## config.mk

```make
export PLATFORM = asap7
export DESIGN_NAME = pipeline_ctrl
export DESIGN_NICKNAME = d
export VERILOG_FILES = /design/src/rtl/pipeline_ctrl_pkg.sv /design/src/rtl/pipeline_ctrl_fwd_unit.sv /design/src/rtl/pipeline_ctrl.sv
export SDC_FILE = /design/constraint.sdc
export NUM_CORES = 1
export LEC_CHECK = 0
export BUFFER_PORTS_ARGS = -buffer_cell BUFx4_ASAP7_75t_R
export CAP_MARGIN = 25
export CORE_UTILIZATION = 45
export CORNER = BC
export DETAILED_ROUTE_END_ITERATION = 8
export PLACE_DENSITY = 0.75
export SLEW_MARGIN = 10
export SYNTH_ARGS = -nofsm -noshare
export SYNTH_HDL_FRONTEND = slang
export SYNTH_SLANG_ARGS = --single-unit
```

## constraint.sdc

```tcl
# times in ps, capacitances in fF
create_clock -name clk -period 170 [get_ports clk]
set_input_delay 8.5 -clock clk [delete_from_list [all_inputs] [get_ports clk]]
set_output_delay 8.5 -clock clk [all_outputs]
set_load 2 [all_outputs]
```

## src/rtl/pipeline_ctrl_pkg.sv

```systemverilog
// Shared types for the pipeline hazard/sequencing controller.
package pipeline_ctrl_pkg;

    localparam int CNT_W = 4;

    typedef enum logic [1:0] {
        FWD_RF = 2'd0,
        FWD_S2 = 2'd1,
        FWD_S3 = 2'd2
    } fwd_sel_e;

    typedef enum logic [1:0] {
        RUN        = 2'd0,
        MCYC       = 2'd1,
        HALT_DRAIN = 2'd2,
        HALTED     = 2'd3
    } ctrl_state_e;

endpackage

```

## src/rtl/pipeline_ctrl_fwd_unit.sv

```systemverilog
// Per-operand write-match and forwarding priority; purely combinational.
module fwd_unit
    import pipeline_ctrl_pkg::*;
#(
    parameter int RIDX_W = 4
) (
    input  logic              s1_valid,
    input  logic [RIDX_W-1:0] rs,
    input  logic              rs_used,
    input  logic [RIDX_W-1:0] s2_rd,
    input  logic              s2_reg_wr,
    input  logic              s2_R0_en,
    input  logic              s2_load,
    input  logic [RIDX_W-1:0] s3_rd,
    input  logic              s3_reg_wr,
    input  logic              s3_R0_en,
    output fwd_sel_e          fwd_sel,
    output logic              load_use
);

    logic active;
    logic rs_zero;
    logic match_s2;
    logic match_s3;

    assign active   = s1_valid && rs_used;
    assign rs_zero  = (rs == '0);
    // R0 also receives the upper product/remainder, so it matches on its own enable
    assign match_s2 = active && ((s2_reg_wr && (s2_rd == rs)) || (s2_R0_en && rs_zero));
    assign match_s3 = active && ((s3_reg_wr && (s3_rd == rs)) || (s3_R0_en && rs_zero));
    assign load_use = match_s2 && s2_load;

    always_comb begin
        fwd_sel = FWD_RF;
        if (match_s2 && !s2_load) begin
            fwd_sel = FWD_S2;
        end else if (match_s3) begin
            fwd_sel = FWD_S3;
        end
    end

endmodule

```

## src/rtl/pipeline_ctrl.sv

```systemverilog
// Hazard and sequencing controller: forwarding, load-use stall, branch flush,
// mul/div stall window and halt drain.
//   state      | meaning
//   RUN        | normal issue; stall only on load-use
//   MCYC       | mul/div executing, front end held
//   HALT_DRAIN | halt decoded, bubbling the pipe
//   HALTED     | halt_sys asserted until reset
module pipeline_ctrl
    import pipeline_ctrl_pkg::*;
#(
    parameter int RIDX_W    = 4,
    parameter int MCYC_LAT  = 4,
    parameter int DRAIN_CYC = 2
) (
    input  logic              clk,
    input  logic              rst,
    input  logic              s1_valid,
    input  logic [RIDX_W-1:0] s1_rs1,
    input  logic              s1_rs1_used,
    input  logic [RIDX_W-1:0] s1_rs2,
    input  logic              s1_rs2_used,
    input  logic              s1_mcyc,
    input  logic              s1_halt,
    input  logic [RIDX_W-1:0] s2_rd,
    input  logic              s2_reg_wr,
    input  logic              s2_R0_en,
    input  logic              s2_load,
    input  logic [RIDX_W-1:0] s3_rd,
    input  logic              s3_reg_wr,
    input  logic              s3_R0_en,
    input  logic              branch_taken,
    output logic              stall,
    output logic              flush,
    output logic [1:0]        fwd_a,
    output logic [1:0]        fwd_b,
    output logic              mcyc_busy,
    output logic              halt_sys
);

    ctrl_state_e      state, state_nxt;
    logic [CNT_W-1:0] cnt, cnt_nxt;
    fwd_sel_e         sel_a, sel_b;
    logic             lu_a, lu_b, load_use;

    fwd_unit #(.RIDX_W(RIDX_W)) u_fwd_a (
        .s1_valid (s1_valid),
        .rs       (s1_rs1),
        .rs_used  (s1_rs1_used),
        .s2_rd    (s2_rd),
        .s2_reg_wr(s2_reg_wr),
        .s2_R0_en (s2_R0_en),
        .s2_load  (s2_load),
        .s3_rd    (s3_rd),
        .s3_reg_wr(s3_reg_wr),
        .s3_R0_en (s3_R0_en),
        .fwd_sel  (sel_a),
        .load_use (lu_a)
    );

    fwd_unit #(.RIDX_W(RIDX_W)) u_fwd_b (
        .s1_valid (s1_valid),
        .rs       (s1_rs2),
        .rs_used  (s1_rs2_used),
        .s2_rd    (s2_rd),
        .s2_reg_wr(s2_reg_wr),
        .s2_R0_en (s2_R0_en),
        .s2_load  (s2_load),
        .s3_rd    (s3_rd),
        .s3_reg_wr(s3_reg_wr),
        .s3_R0_en (s3_R0_en),
        .fwd_sel  (sel_b),
        .load_use (lu_b)
    );

    assign fwd_a    = sel_a;
    assign fwd_b    = sel_b;
    assign load_use = lu_a || lu_b;

    always_ff @(posedge clk or negedge rst) begin
        if (!rst) begin
            state    <= RUN;
            cnt      <= '0;
            halt_sys <= 1'b0;
        end else begin
            state <= state_nxt;
            cnt   <= cnt_nxt;
            if (state_nxt == HALTED) begin
                halt_sys <= 1'b1;
            end
        end
    end

    always_comb begin
        state_nxt = state;
        cnt_nxt   = cnt;
        stall     = 1'b0;
        flush     = 1'b0;
        mcyc_busy = 1'b0;
        case (state)
            RUN: begin
                if (branch_taken) begin
                    // stage-1 instruction is wrong-path; do not act on it
                    flush = 1'b1;
                end else begin
                    stall = load_use;
                    flush = load_use;
                    if (s1_valid && s1_halt) begin
                        state_nxt = HALT_DRAIN;
                        cnt_nxt   = CNT_W'(DRAIN_CYC - 1);
                    end else if (s1_valid && s1_mcyc && !load_use) begin
                        state_nxt = MCYC;
                        cnt_nxt   = CNT_W'(MCYC_LAT - 2);
                    end
                end
            end
            MCYC: begin
                mcyc_busy = 1'b1;
                if (branch_taken) begin
                    flush     = 1'b1;
                    state_nxt = RUN;
                    cnt_nxt   = '0;
                end else begin
                    stall = 1'b1;
                    if (cnt == '0) begin
                        state_nxt = RUN;
                    end else begin
                        cnt_nxt = cnt - CNT_W'(1);
                    end
                end
            end
            HALT_DRAIN: begin
                flush = 1'b1;
                if (branch_taken) begin
                    state_nxt = RUN;
                    cnt_nxt   = '0;
                end else begin
                    stall = 1'b1;
                    if (cnt == '0) begin
                        state_nxt = HALTED;
                    end else begin
                        cnt_nxt = cnt - CNT_W'(1);
                    end
                end
            end
            HALTED: begin
                stall = 1'b1;
                flush = 1'b1;
            end
            default: begin
                state_nxt = RUN;
                cnt_nxt   = '0;
            end
        endcase
    end

endmodule

```

### Yosys cells after proc, flatten, opt, wreduce, memory -nomap -nowiden

Cells that the tools add are included.

| word-level totals | value |
|---|---|
| register bits after elaboration | 7 |
| input port bits | 29 |
| output and inout port bits | 8 |
| word-level logic and storage cells | 76 |

| operators by class | value |
|---|---|
| multiplexer cells | 25 |
| $add $sub $neg | 1 |
| reduce and logical (&&, ||, !) cells | 36 |
| eq/ne operators | 11 |

Operators with widths:

| kind | count |
|---|---|
| 2-to-1 mux 2 bit | 11 |
| logical AND 1 bit | 21 |
| 2-to-1 mux 4 bit | 5 |
| equality test 4 bit | 4 |
| logical NOT 4 bit | 3 |
| one-hot mux 4 bit (2 select lines) | 1 |
| equality test 2 bit (second input constant) | 3 |
| inequality test 3 bit (second input constant) | 2 |
| one-hot mux 1 bit (3 select lines) | 2 |
| one-hot mux 2 bit (3 select lines) | 1 |
| logical OR 1 bit | 5 |
| 2-to-1 mux 1 bit | 5 |
| AND reduction 4 bit | 1 |
| OR reduction 2 bit | 2 |
| subtractor 4 x 1 -> 4 bit (second input constant) | 1 |
| equality test 2 x 1 -> 1 bit (second input constant) | 1 |
| logical NOT 1 bit | 2 |
| logical NOT 2 bit | 1 |
| inequality test 2 bit (second input constant) | 1 |
| nonzero test 2 bit | 1 |

### Longest topological paths before layout

Gate-level depths: netlist of run 1.

| depth | value |
|---|---|
| depth after elaboration | 13 |
| mapped depth | 7 |
| mapped depth without buffers | 6 |

### By module

A second synthesis of run 1 with hierarchy kept.

| unflattened totals | value |
|---|---|
| cell total of the unflattened synthesis | 94 |
| area, all modules | 11.999 um^2 |

Modules (own cells, without submodules):

| module | seq. area each (um^2) | cells each | area each (um^2) | instances |
|---|---|---|---|---|
| pipeline_ctrl | 2.654 | 52 | 6.838 | 1 |
| fwd_unit | 0.000 | 21 | 2.581 | 2 |

### Least setup slack after synthesis of run 1

Ideal clock, no wire load.

| path | value |
|---|---|
| path type | register to register |
| start point | register cnt[0] |
| end point | register cnt[0] |
| cell stages (with the launch flop) | 7 |
| data required time | 155.3 ps |
| arrival | 165.6 ps |
| period minus slack after synthesis | 180.3 ps |
| setup time | 14.7 ps |
| setup slack | -10.3 ps |
| path buffers | 0 |
| cells stage by stage | DFFASRHQNx1 > AND3x2 > AND2x2 > AO221x2 > AO21x1 > AO21x1 > AO22x2 |

| between the ends | value |
|---|---|
| word-level cells in the longest chain between the ends | 4 |
| elaborated cells between the ends (all ways) | 7 |
| classes of those cells | add/sub (1); eq/ne (1); mux (3); reduce/logical (2) |

RTL lines:

| element | line | RTL |
|---|---|---|
| start: declaration | pipeline_ctrl.sv:41 | `logic [CNT_W-1:0] cnt, cnt_nxt;` |
| start signal: assignment | pipeline_ctrl.sv:86 | `cnt <= cnt_nxt;` |
| subtractor 4 x 1 -> 4 bit | pipeline_ctrl.sv:127, pipeline_ctrl.sv:141 |  |
| 2-to-1 mux 4 bit | pipeline_ctrl.sv:124, pipeline_ctrl.sv:138 |  |
| 2-to-1 mux 4 bit | pipeline_ctrl.sv:118 | `if (branch_taken) begin` |
| one-hot mux 4 bit (2 select lines) | pipeline_ctrl.sv:99 | `case (state)` |

Several ways; a longest one is shown, not always the timed one. The select of a mux whose other input is x is not followed.
A chain may end at the register's enable or synchronous reset.

### Worst setup path in the final report of run 1

| path | value |
|---|---|
| start point | register state[1] |
| end point | register cnt[2] |

| between the ends | value |
|---|---|
| word-level cells in the longest chain between the ends | 4 |
| elaborated cells between the ends (all ways) | 10 |
| classes of those cells | eq/ne (5); mux (1); reduce/logical (4) |

RTL lines:

| element | line | RTL |
|---|---|---|
| start: declaration | pipeline_ctrl.sv:40 | `ctrl_state_e state, state_nxt;` |
| start signal: assignment | pipeline_ctrl.sv:85 | `state <= state_nxt;` |
| equality test 2 bit or equality test 2 x 1 -> 1 bit (tied branches) | pipeline_ctrl.sv:99 |  |
| OR reduction 2 bit (no source line) | - |  |
| inequality test 3 bit (no source line) or nonzero test 2 bit (tied branches) | - |  |
| AND reduction 4 bit (no source line) | - |  |

Several ways; a longest one is shown, not always the timed one.

==> results.cfg, run 1 <==
[grt]
grt_pass1_vias = 1234
grt_usage_pct = 7.94
grt_max_degree = 10
grt_pass1_wl_um = 528
grt-ovfl-total = 0

[detailed_routing]
via_per_inst = 5.80
drt-initial-drc-count = 9
ant_nets = 0
via_count = 1183
detailroute.wirelength.m4_um = 39
dr.pass1.iters = 2
wirelength_um = 317
drc = 0
wl_m2_um = 103
wl_per_cell_um = 1.55
route.m3.wl_um = 153

[logic_synthesis]
yosysWarnings = 1
synthFlopType = DFFASRHQNx1
synth_xor_area_share_pct = 21.3
syn_area_sq_um = 12.8
ys_async_sr_fraction_pct = 100
synthDistinctLibCells = 29
synth_comb_area_leader = compound AO/OA/AOI/OAI gates
ys_seq_area_share_pct = 20.7
syn_area_per_cell_sq_um = 0.126
ys_seq_elements = 7
yosys.area_share.adder_pct = 0
synth-compound-area-share_pct = 26.7
netlist_instances = 102
synth-simple-area-share_pct = 23.8

[pwr]
power_density_nw_per_um2 = 29800
p_comb_share_pct = 74.1
p_leak_nw = 13.4
ir_worst_vdd_mv = 17.2
seqPwrFrac_pct = 16.3
total_power_mw = 0.592
pwr-share-clk_pct = 9.5
internal-power_mw = 0.373
switching_share_pct = 37.0
p_switching_mw = 0.219

[finish]
layout-drive-gt1-share_pct = 60.2
areaGrowthSynthToFinish_pct = 55.2
n_antenna_cell = 0
nets = 196
finish.utilization_pct = 73.2

[clocking]
clk_pin_slew_ps = 12
clk_latency_ps = 28
cts_tree = built
cts_buffers = 3
clock_path_buffers = 2
cts-root-buf = BUFx2
cts_sinks = 7
htreeDepth = 1

[setup_path]
criticalPathCategory = reg -> reg
worstSetupEndpointType = register
critPathMaxFanout = 4
worstPathArrival_ps = 188
slowest_stage = DFFASRHQNx1
cp_slowest_stage_delay_ps = 49
cp.required_ps = 184
worstPathCellList = BUFx3 -> AND3x1 -> AO221x2 -> AO21x2 -> INVx1 -> AO32x1
start_kind = register
rrSetupSlack_ps = -3

[sta]
setup-violations-final = 3
worst_pin_slew_ps = 40.8
rsz0062_at_grt = yes
fmaxAchievable_mhz = 5770
fin_ws_ps = -3.42
slew_viol_final = 0
period_needed_ps = 173
hold_violations = 0
fin_skew_ps = 1.41
slew_headroom_pct = 87.3
period_share_pct = 102

[outcome]
outcome = complete, but fails checks
violations = negative setup slack

[die]
die_h_um = 7.33
start_util_pct = 47.2
ios = 37
design.core.area_sq_um = 27.1
die_area_sq_um = 53.8
die_x_um = 7.33
rows = 19

[placed_design]
gp_congestion = 0.504
io_buffers = 36
dp_hpwl_um = 258

[run]
drv_cap = 0

[min_path]
holdCritPathClass = in -> async
## placed cells by master, fill, tap and decap left out
cell,count
AND2x2,2
AND2x4,3
AND3x1,8
AND3x2,2
AND4x2,1
AND5x1,2
AO21x1,10
AO21x2,1
AO221x2,1
AO22x2,1
AO32x1,2
AOI211x1,1
AOI21x1,5
AOI22x1,2
BUFx2,6
BUFx3,18
BUFx4,34
BUFx4f,3
BUFx6f,1
DFFASRHQNx1,7
INVx1,9
INVx2,1
NAND2x1,3
NAND2x2,1
NOR2x1,4
OA211x2,1
OA21x2,5
OAI21x1,2
OR2x2,1
OR3x1,1
OR4x1,3
OR4x2,1
TIEHIx1,7
XNOR2x2,17
## worst paths after layout
kind	end	depth (start not counted)	startpoint
setup / recovery	cnt[2]	6	state[1]
hold / removal	halt_sys	3	rst
setup reg to reg	cnt[2]	6	state[1]
hold reg to reg	halt_sys	2	halt_sys
max in group asynchronous	cnt[1]	3	rst
min in group clk	state[0]	3	branch_taken
## per-stage QoR
step	hold WS [ps]	TNS [ps]	setup WS, ps	instance area, sq um	std cells
4_1_cts	3.59	-5.09	-2.38	19.6	202
3_3_place_gp	12.5	0	0.242	18.4	190
3_5_place_dp	13.1	-5.64	-2.49	18.4	190
2_1_floorplan	-8.40	-25.5	-10.3	13.1	108
5_1_grt	4.03	-18.1	-6.27	19.9	204
6_report	3.21	-7.88	-3.42	19.9	204
## power by group through the flow
stage	clock, mW	combinational (mW)	sequential (mW)
after detailed placement	0	0.376	0.101
after global placement	0	0.375	0.100
after global routing	0.0582	0.454	0.0978
after CTS	0.0565	0.418	0.0971
final	0.0564	0.439	0.0967
after floorplan	0	0.250	0.103
## critical path, delay by kind of cell, from the launching register on
family / cells / cell delay (ps)
AO/OA/AOI/OAI: 3 / 70
flip-flops: 1 / 49
buffers and inverters: 2 / 28
AND/OR/NAND/NOR: 1 / 11
## layout make-up
class	instances	area (sq um)
Multi-Input combinational cell	80	9.37
Timing Repair Buffer	58	5.69
Tap cell	38	1.11
Fill cell	154	7.28
Inverter	10	0.452
Clock buffer	4	0.292
Tie cell	7	0.306
Sequential cell	7	2.65
## routing by layer
metal	share of wire, %	global-route usage, %	vias up
M1	-	-	480
M2	32	15.8	608
M3	48	15.2	76
M4	12	3.54	19
M5	6.6	4.53	0
M6	0	0	0
M7	0	0	-
## sequential cells by signal, indices dropped and copies added (netlist names)
| signal | count |
|---|---|
| cnt | 4 |
| halt_sys | 1 |
| state | 2 |
## Yosys cell counts (2+ instances only)
cell type     n  share of area [%]
OA21x2        5                4.0
AOI21x1       5                4.6
NAND2x1       4                2.7
AND3x1        8                5.5
AND3x2        2                1.6
NOR2x1        4                2.7
XNOR2x2      17                 21
OAI21x1       2                1.8
AO32x1        2                1.8
AND5x1        2                1.8
AND2x2        4                2.7
BUFx6f        2                2.3
AO21x1       11                7.5
AOI22x1       2                2.3
INVx1        10                3.4
OR4x1         3                2.4
DFFASRHQNx1   7                 21
## repair_timing
item,in CTS,in global routing
endpoints found under the setup margin,4,5
hold endpoints to repair,7,0
gates resized for setup,6,4
cloned,0,0
pin swaps,3,2
setup buffers,6,2
hold buffers,2,0
## kinds of logic (layout without fill, tap and decap cells)
family / after synthesis / after routing
xor gates and xnor gates: 17 / 17
AOI/OAI and AO/OA: 31 / 31
other: 1 / 7
and+or+nand+nor: 32 / 32
buffers and inverters: 14 / 72
DFF: 7 / 7
Power figures use the tool's default switching activity.
==> run 2: changes to the inputs <==
--- a/config.mk
+++ b/config.mk
@@ -10,7 +10,8 @@
 export CORE_UTILIZATION = 45
 export CORNER = BC
 export DETAILED_ROUTE_END_ITERATION = 8
-export PLACE_DENSITY = 0.75
+export HOLD_SLACK_MARGIN = 5.0
+export PLACE_DENSITY_LB_ADDON = 0.3
 export SLEW_MARGIN = 10
 export SYNTH_ARGS = -nofsm -noshare
 export SYNTH_HDL_FRONTEND = slang
==> results.cfg, run 2 (synthesis gave the netlist of run 1 again) <==
[placed_design]
gp_congestion = 0.514
io_buffers = 36
placed_area_sq_um = 18.3
dp_hpwl_um = 248

[grt]
grt_pass1_wl_um = 505
use_m3_pct = 15.7
use_m2_pct = 13.0
busiest_layer = M3
grt_usage_pct = 7.51
grt_max_degree = 10
grt_pass1_vias = 1236
grt-ovfl-total = 0
grtUsagem4_pct = 3.70

[pwr]
p_leak_nw = 12.8
power_density_nw_per_um2 = 28700
ir_worst_vdd_mv = 14.8

[clocking]
cts_buffers = 3
clk_pin_slew_ps = 11
clock_path_buffers = 2
cts_tree = built
htreeDepth = 1
cts-root-buf = BUFx2
clk_latency_ps = 28
cts_sinks = 7

[finish]
layout_commonest_cell = BUFx4
layout-drive-gt1-share_pct = 57.8
largest_register = cnt
n_antenna_cell = 0
areaGrowthSynthToFinish_pct = 50.9
layout_common_cells = BUFx4, XNOR2x2, AO21x1, BUFx3, INVx1
largest_reg_flops = 4
top_regs = cnt: 4 flops, state: 2 flops, halt_sys: 1 flops
stdcell_area_sq_um = 19.3
finish.utilization_pct = 71.2
nets = 191

[sta]
period_share_pct = 101
fin_skew_ps = 1.39
fmaxAchievable_mhz = 5820
setup-violations-final = 3
slew_headroom_pct = 87.9
worst_pin_slew_ps = 38.8
hold_violations = 0
period_needed_ps = 172
slew_viol_final = 0
rsz0062_at_grt = yes
fin_ws_ps = -1.68

[setup_path]
start_kind = register
startpoint = state[1]
critPathMaxFanout = 4
cp.required_ps = 184
worstSetupEndpointType = register
criticalPathCategory = reg -> reg
r2r-start = state[1]
worstPathArrival_ps = 186

[outcome]
violations = negative setup slack
outcome = complete, but fails checks

[detailed_routing]
wirelength_um = 292
wl_per_cell_um = 1.47
dr.pass1.iters = 2
via_per_inst = 5.77
via_count = 1149
drc = 0
ant_nets = 0
drt-initial-drc-count = 15

[min_path]
holdCritPathClass = in -> reg
hold_start = branch_taken

[die]
start_util_pct = 47.2
rows = 19
die_x_um = 7.33
ios = 37
die_area_sq_um = 53.8
die_h_um = 7.33
design.core.area_sq_um = 27.1

[run]
drv_cap = 0
run 2: layout make-up:
type	instances	area, sq um
inverters	10	0.452
multi-input cells	80	9.19
tie cells	7	0.306
fillers	162	7.83
well taps	38	1.11
repair buffers	53	5.32
clock buffers	4	0.292
flip-flops and latches	7	2.65
run 2: per-stage QoR:
step,TNS [ps],hold WS [ps],setup slack [ps],std cells,power (mW)
floorplan,-25.5,-8.40,-10.3,108,0.353
global placement,0,12.1,0.581,187,0.467
detailed placement,-0.194,12.6,-0.171,187,0.471
CTS,0,8.45,0.0455,198,0.544
global route,-13.2,8.59,-5.05,199,0.573
finish,-3.04,9.25,-1.68,199,0.554
run 2: final timing paths:
check                           end  slack (ps)  cells past startpoint
min reg2reg                halt_sys          46                      2
max reg2reg                  cnt[2]          -2                      6
max                          cnt[2]          -2                      6
min                        halt_sys           9                      3
max in group asynchronous  halt_sys         142                      4
min in group asynchronous    cnt[3]          15                      4
run 2: layer usage:
| layer | share of wire (%) | routed length (um) |
|---|---|---|
| M7 | 0 | 0 |
| M2 | 33 | 97 |
| M4 | 11 | 31 |
| M6 | 0 | 0 |
| M3 | 49 | 143 |
| M5 | 6.8 | 20 |
run 2: worst max-delay path, stage by stage (launching register included):
cell,delay (ps)
DFFASRHQNx1,47
AOI21x1,14
AND2x2,18
AO221x2,28
AO21x1,22
INVx1,10
AO32x1,18
run 2: what timing repair did:
action / CTS / global route
setup buffers: 4 / 1
endpoints found under the setup margin: 5 / 5
hold buffers: 3 / 0
gates resized for setup: 2 / 3
pin swaps: 1 / 1
cloned: 0 / 0
endpoints found under the hold margin: 7 / 0
run 2: power by group:
part           switching (mW)  internal (mW)
sequential             0.0135         0.0824
combinational           0.169          0.235
clock                  0.0235         0.0310
total                   0.206          0.348
==> run 3: changes to the inputs <==
--- a/config.mk
+++ b/config.mk
@@ -12,6 +12,7 @@
 export DETAILED_ROUTE_END_ITERATION = 8
 export HOLD_SLACK_MARGIN = 5.0
 export PLACE_DENSITY_LB_ADDON = 0.3
+export SKIP_CTS_REPAIR_TIMING = 1
 export SLEW_MARGIN = 10
 export SYNTH_ARGS = -nofsm -noshare
 export SYNTH_HDL_FRONTEND = slang
==> results.cfg, run 3 (synthesis gave the netlist of run 1 again) <==
[grt]
grt_pass1_vias = 1197
grt_usage_pct = 7.27
grt_pass1_wl_um = 489
grt_max_degree = 10
grt-ovfl-total = 0

[sta]
fmaxAchievable_mhz = 5820
fin_ws_ps = -1.74
fin_skew_ps = 1.28
period_share_pct = 101
rsz0062_at_grt = yes
setup-violations-final = 3
worst_pin_slew_ps = 40.0
hold_violations = 0
period_needed_ps = 172
slew_viol_final = 0
slew_headroom_pct = 87.5

[clocking]
cts-root-buf = BUFx2
cts_tree = built
cts_buffers = 3
clock_path_buffers = 2
clk_pin_slew_ps = 11
htreeDepth = 1
clk_latency_ps = 28
cts_sinks = 7

[pwr]
p_leak_nw = 12.8
total_power_mw = 0.555
ir_worst_vdd_mv = 14.8
power_density_nw_per_um2 = 28700

[setup_path]
worstPathArrival_ps = 186
worstSetupEndpointType = register
startpoint = state[1]
cp.required_ps = 184
critPathMaxFanout = 6
start_kind = register
worstReg2RegEnd = cnt[2]
criticalPathCategory = reg -> reg
crit_end = cnt[2]
r2r-start = state[1]
reg2regPathDepth = 6
rrSetupSlack_ps = -2

[finish]
regArea_sq_um = 2.65
areaGrowthSynthToFinish_pct = 50.9
multi_input_area_sq_um = 9.19
layout_common_cells = BUFx4, XNOR2x2, AO21x1, BUFx3, INVx1
top_regs = cnt: 4 flops, state: 2 flops, halt_sys: 1 flops
largest_reg_flops = 4
fillers = 164
n_antenna_cell = 0
layout_commonest_cell = BUFx4
nets = 191
instances_no_fill = 199
layout-drive-gt1-share_pct = 57.8
largest_register = cnt

[outcome]
violations = negative setup slack
outcome = complete, but fails checks

[die]
die_x_um = 7.33
die_area_sq_um = 53.8
die_h_um = 7.33
design.core.area_sq_um = 27.1
ios = 37
start_util_pct = 47.2
rows = 19

[detailed_routing]
route.m3.wl_um = 144
via_per_inst = 5.76
detailroute.wirelength.m4_um = 30
wl_m2_um = 99
ant_nets = 0
drt-initial-drc-count = 18
wl_per_cell_um = 1.48
wirelength_um = 294
via_count = 1147
dr.pass1.iters = 2
drc = 0

[placed_design]
dp_hpwl_um = 248
gp_congestion = 0.514
io_buffers = 36
place_inst = 187

[min_path]
holdCritPathClass = in -> reg

[run]
drv_cap = 0
run 3: cell counts in the layout (fill, tap and decap cells not counted):
Identical to the previous run, type by type.
run 3: worst min path at each step:
stage	startpoint	to	slack (ps)	cells past startpoint
after floorplan	rst	cnt[0]	-8	0
after global placement	rst	halt_sys	12	1
after detailed placement	rst	halt_sys	13	1
after CTS	rst	cnt[3]	-22	1
after global routing	branch_taken	halt_sys	9	3
final	branch_taken	halt_sys	9	3
run 3: per-stage QoR:
| step | hold slack, ps | utilization (%) | worst slack (ps) | area (sq um) | setup TNS [ps] |
|---|---|---|---|---|---|
| after global routing | 8.57 | 71.2 | -4.64 | 19.3 | -13.1 |
| final | 9.03 | 71.2 | -1.74 | 19.3 | -3.02 |
| after floorplan | -8.40 | - | -10.3 | 13.1 | -25.5 |
| after CTS | -22.0 | 68.4 | -5.68 | 18.6 | -13.8 |
| after detailed placement | 12.6 | 67.3 | -0.171 | 18.3 | -0.194 |
| after global placement | 12.1 | 67.3 | 0.581 | 18.3 | 0 |
run 3: area by class of cell:
class	count	share of cell area (%)
well taps	38	5.74
tie cells	7	1.58
multi-input cells	80	47.5
repair buffers	53	27.5
flip-flops and latches	7	13.7
inverters	10	2.34
clock buffers	4	1.51
run 3: report_power, final:
part           switching (mW)  internal [mW]  leakage [nW]
Clock                  0.0241         0.0310         0.174
Combinational           0.169          0.235          11.9
Sequential             0.0134         0.0824         0.776
Total                   0.206          0.348          12.8
run 3: critical path: stages, from the launching register on:
cell and delay, ps:
DFFASRHQNx1 48, BUFx6f 19, AND3x1 11, AO221x2 30, AO21x1 22, INVx1 10, AO32x1 18
run 3: routing by layer:
metal	vias to the layer above	global-route usage [%]	part of all wire, %
M6	0	0	0
M3	67	15.1	49
M7	-	0	0
M5	0	4.44	6.8
M2	590	12.5	34
M1	470	-	-
M4	20	3.70	10
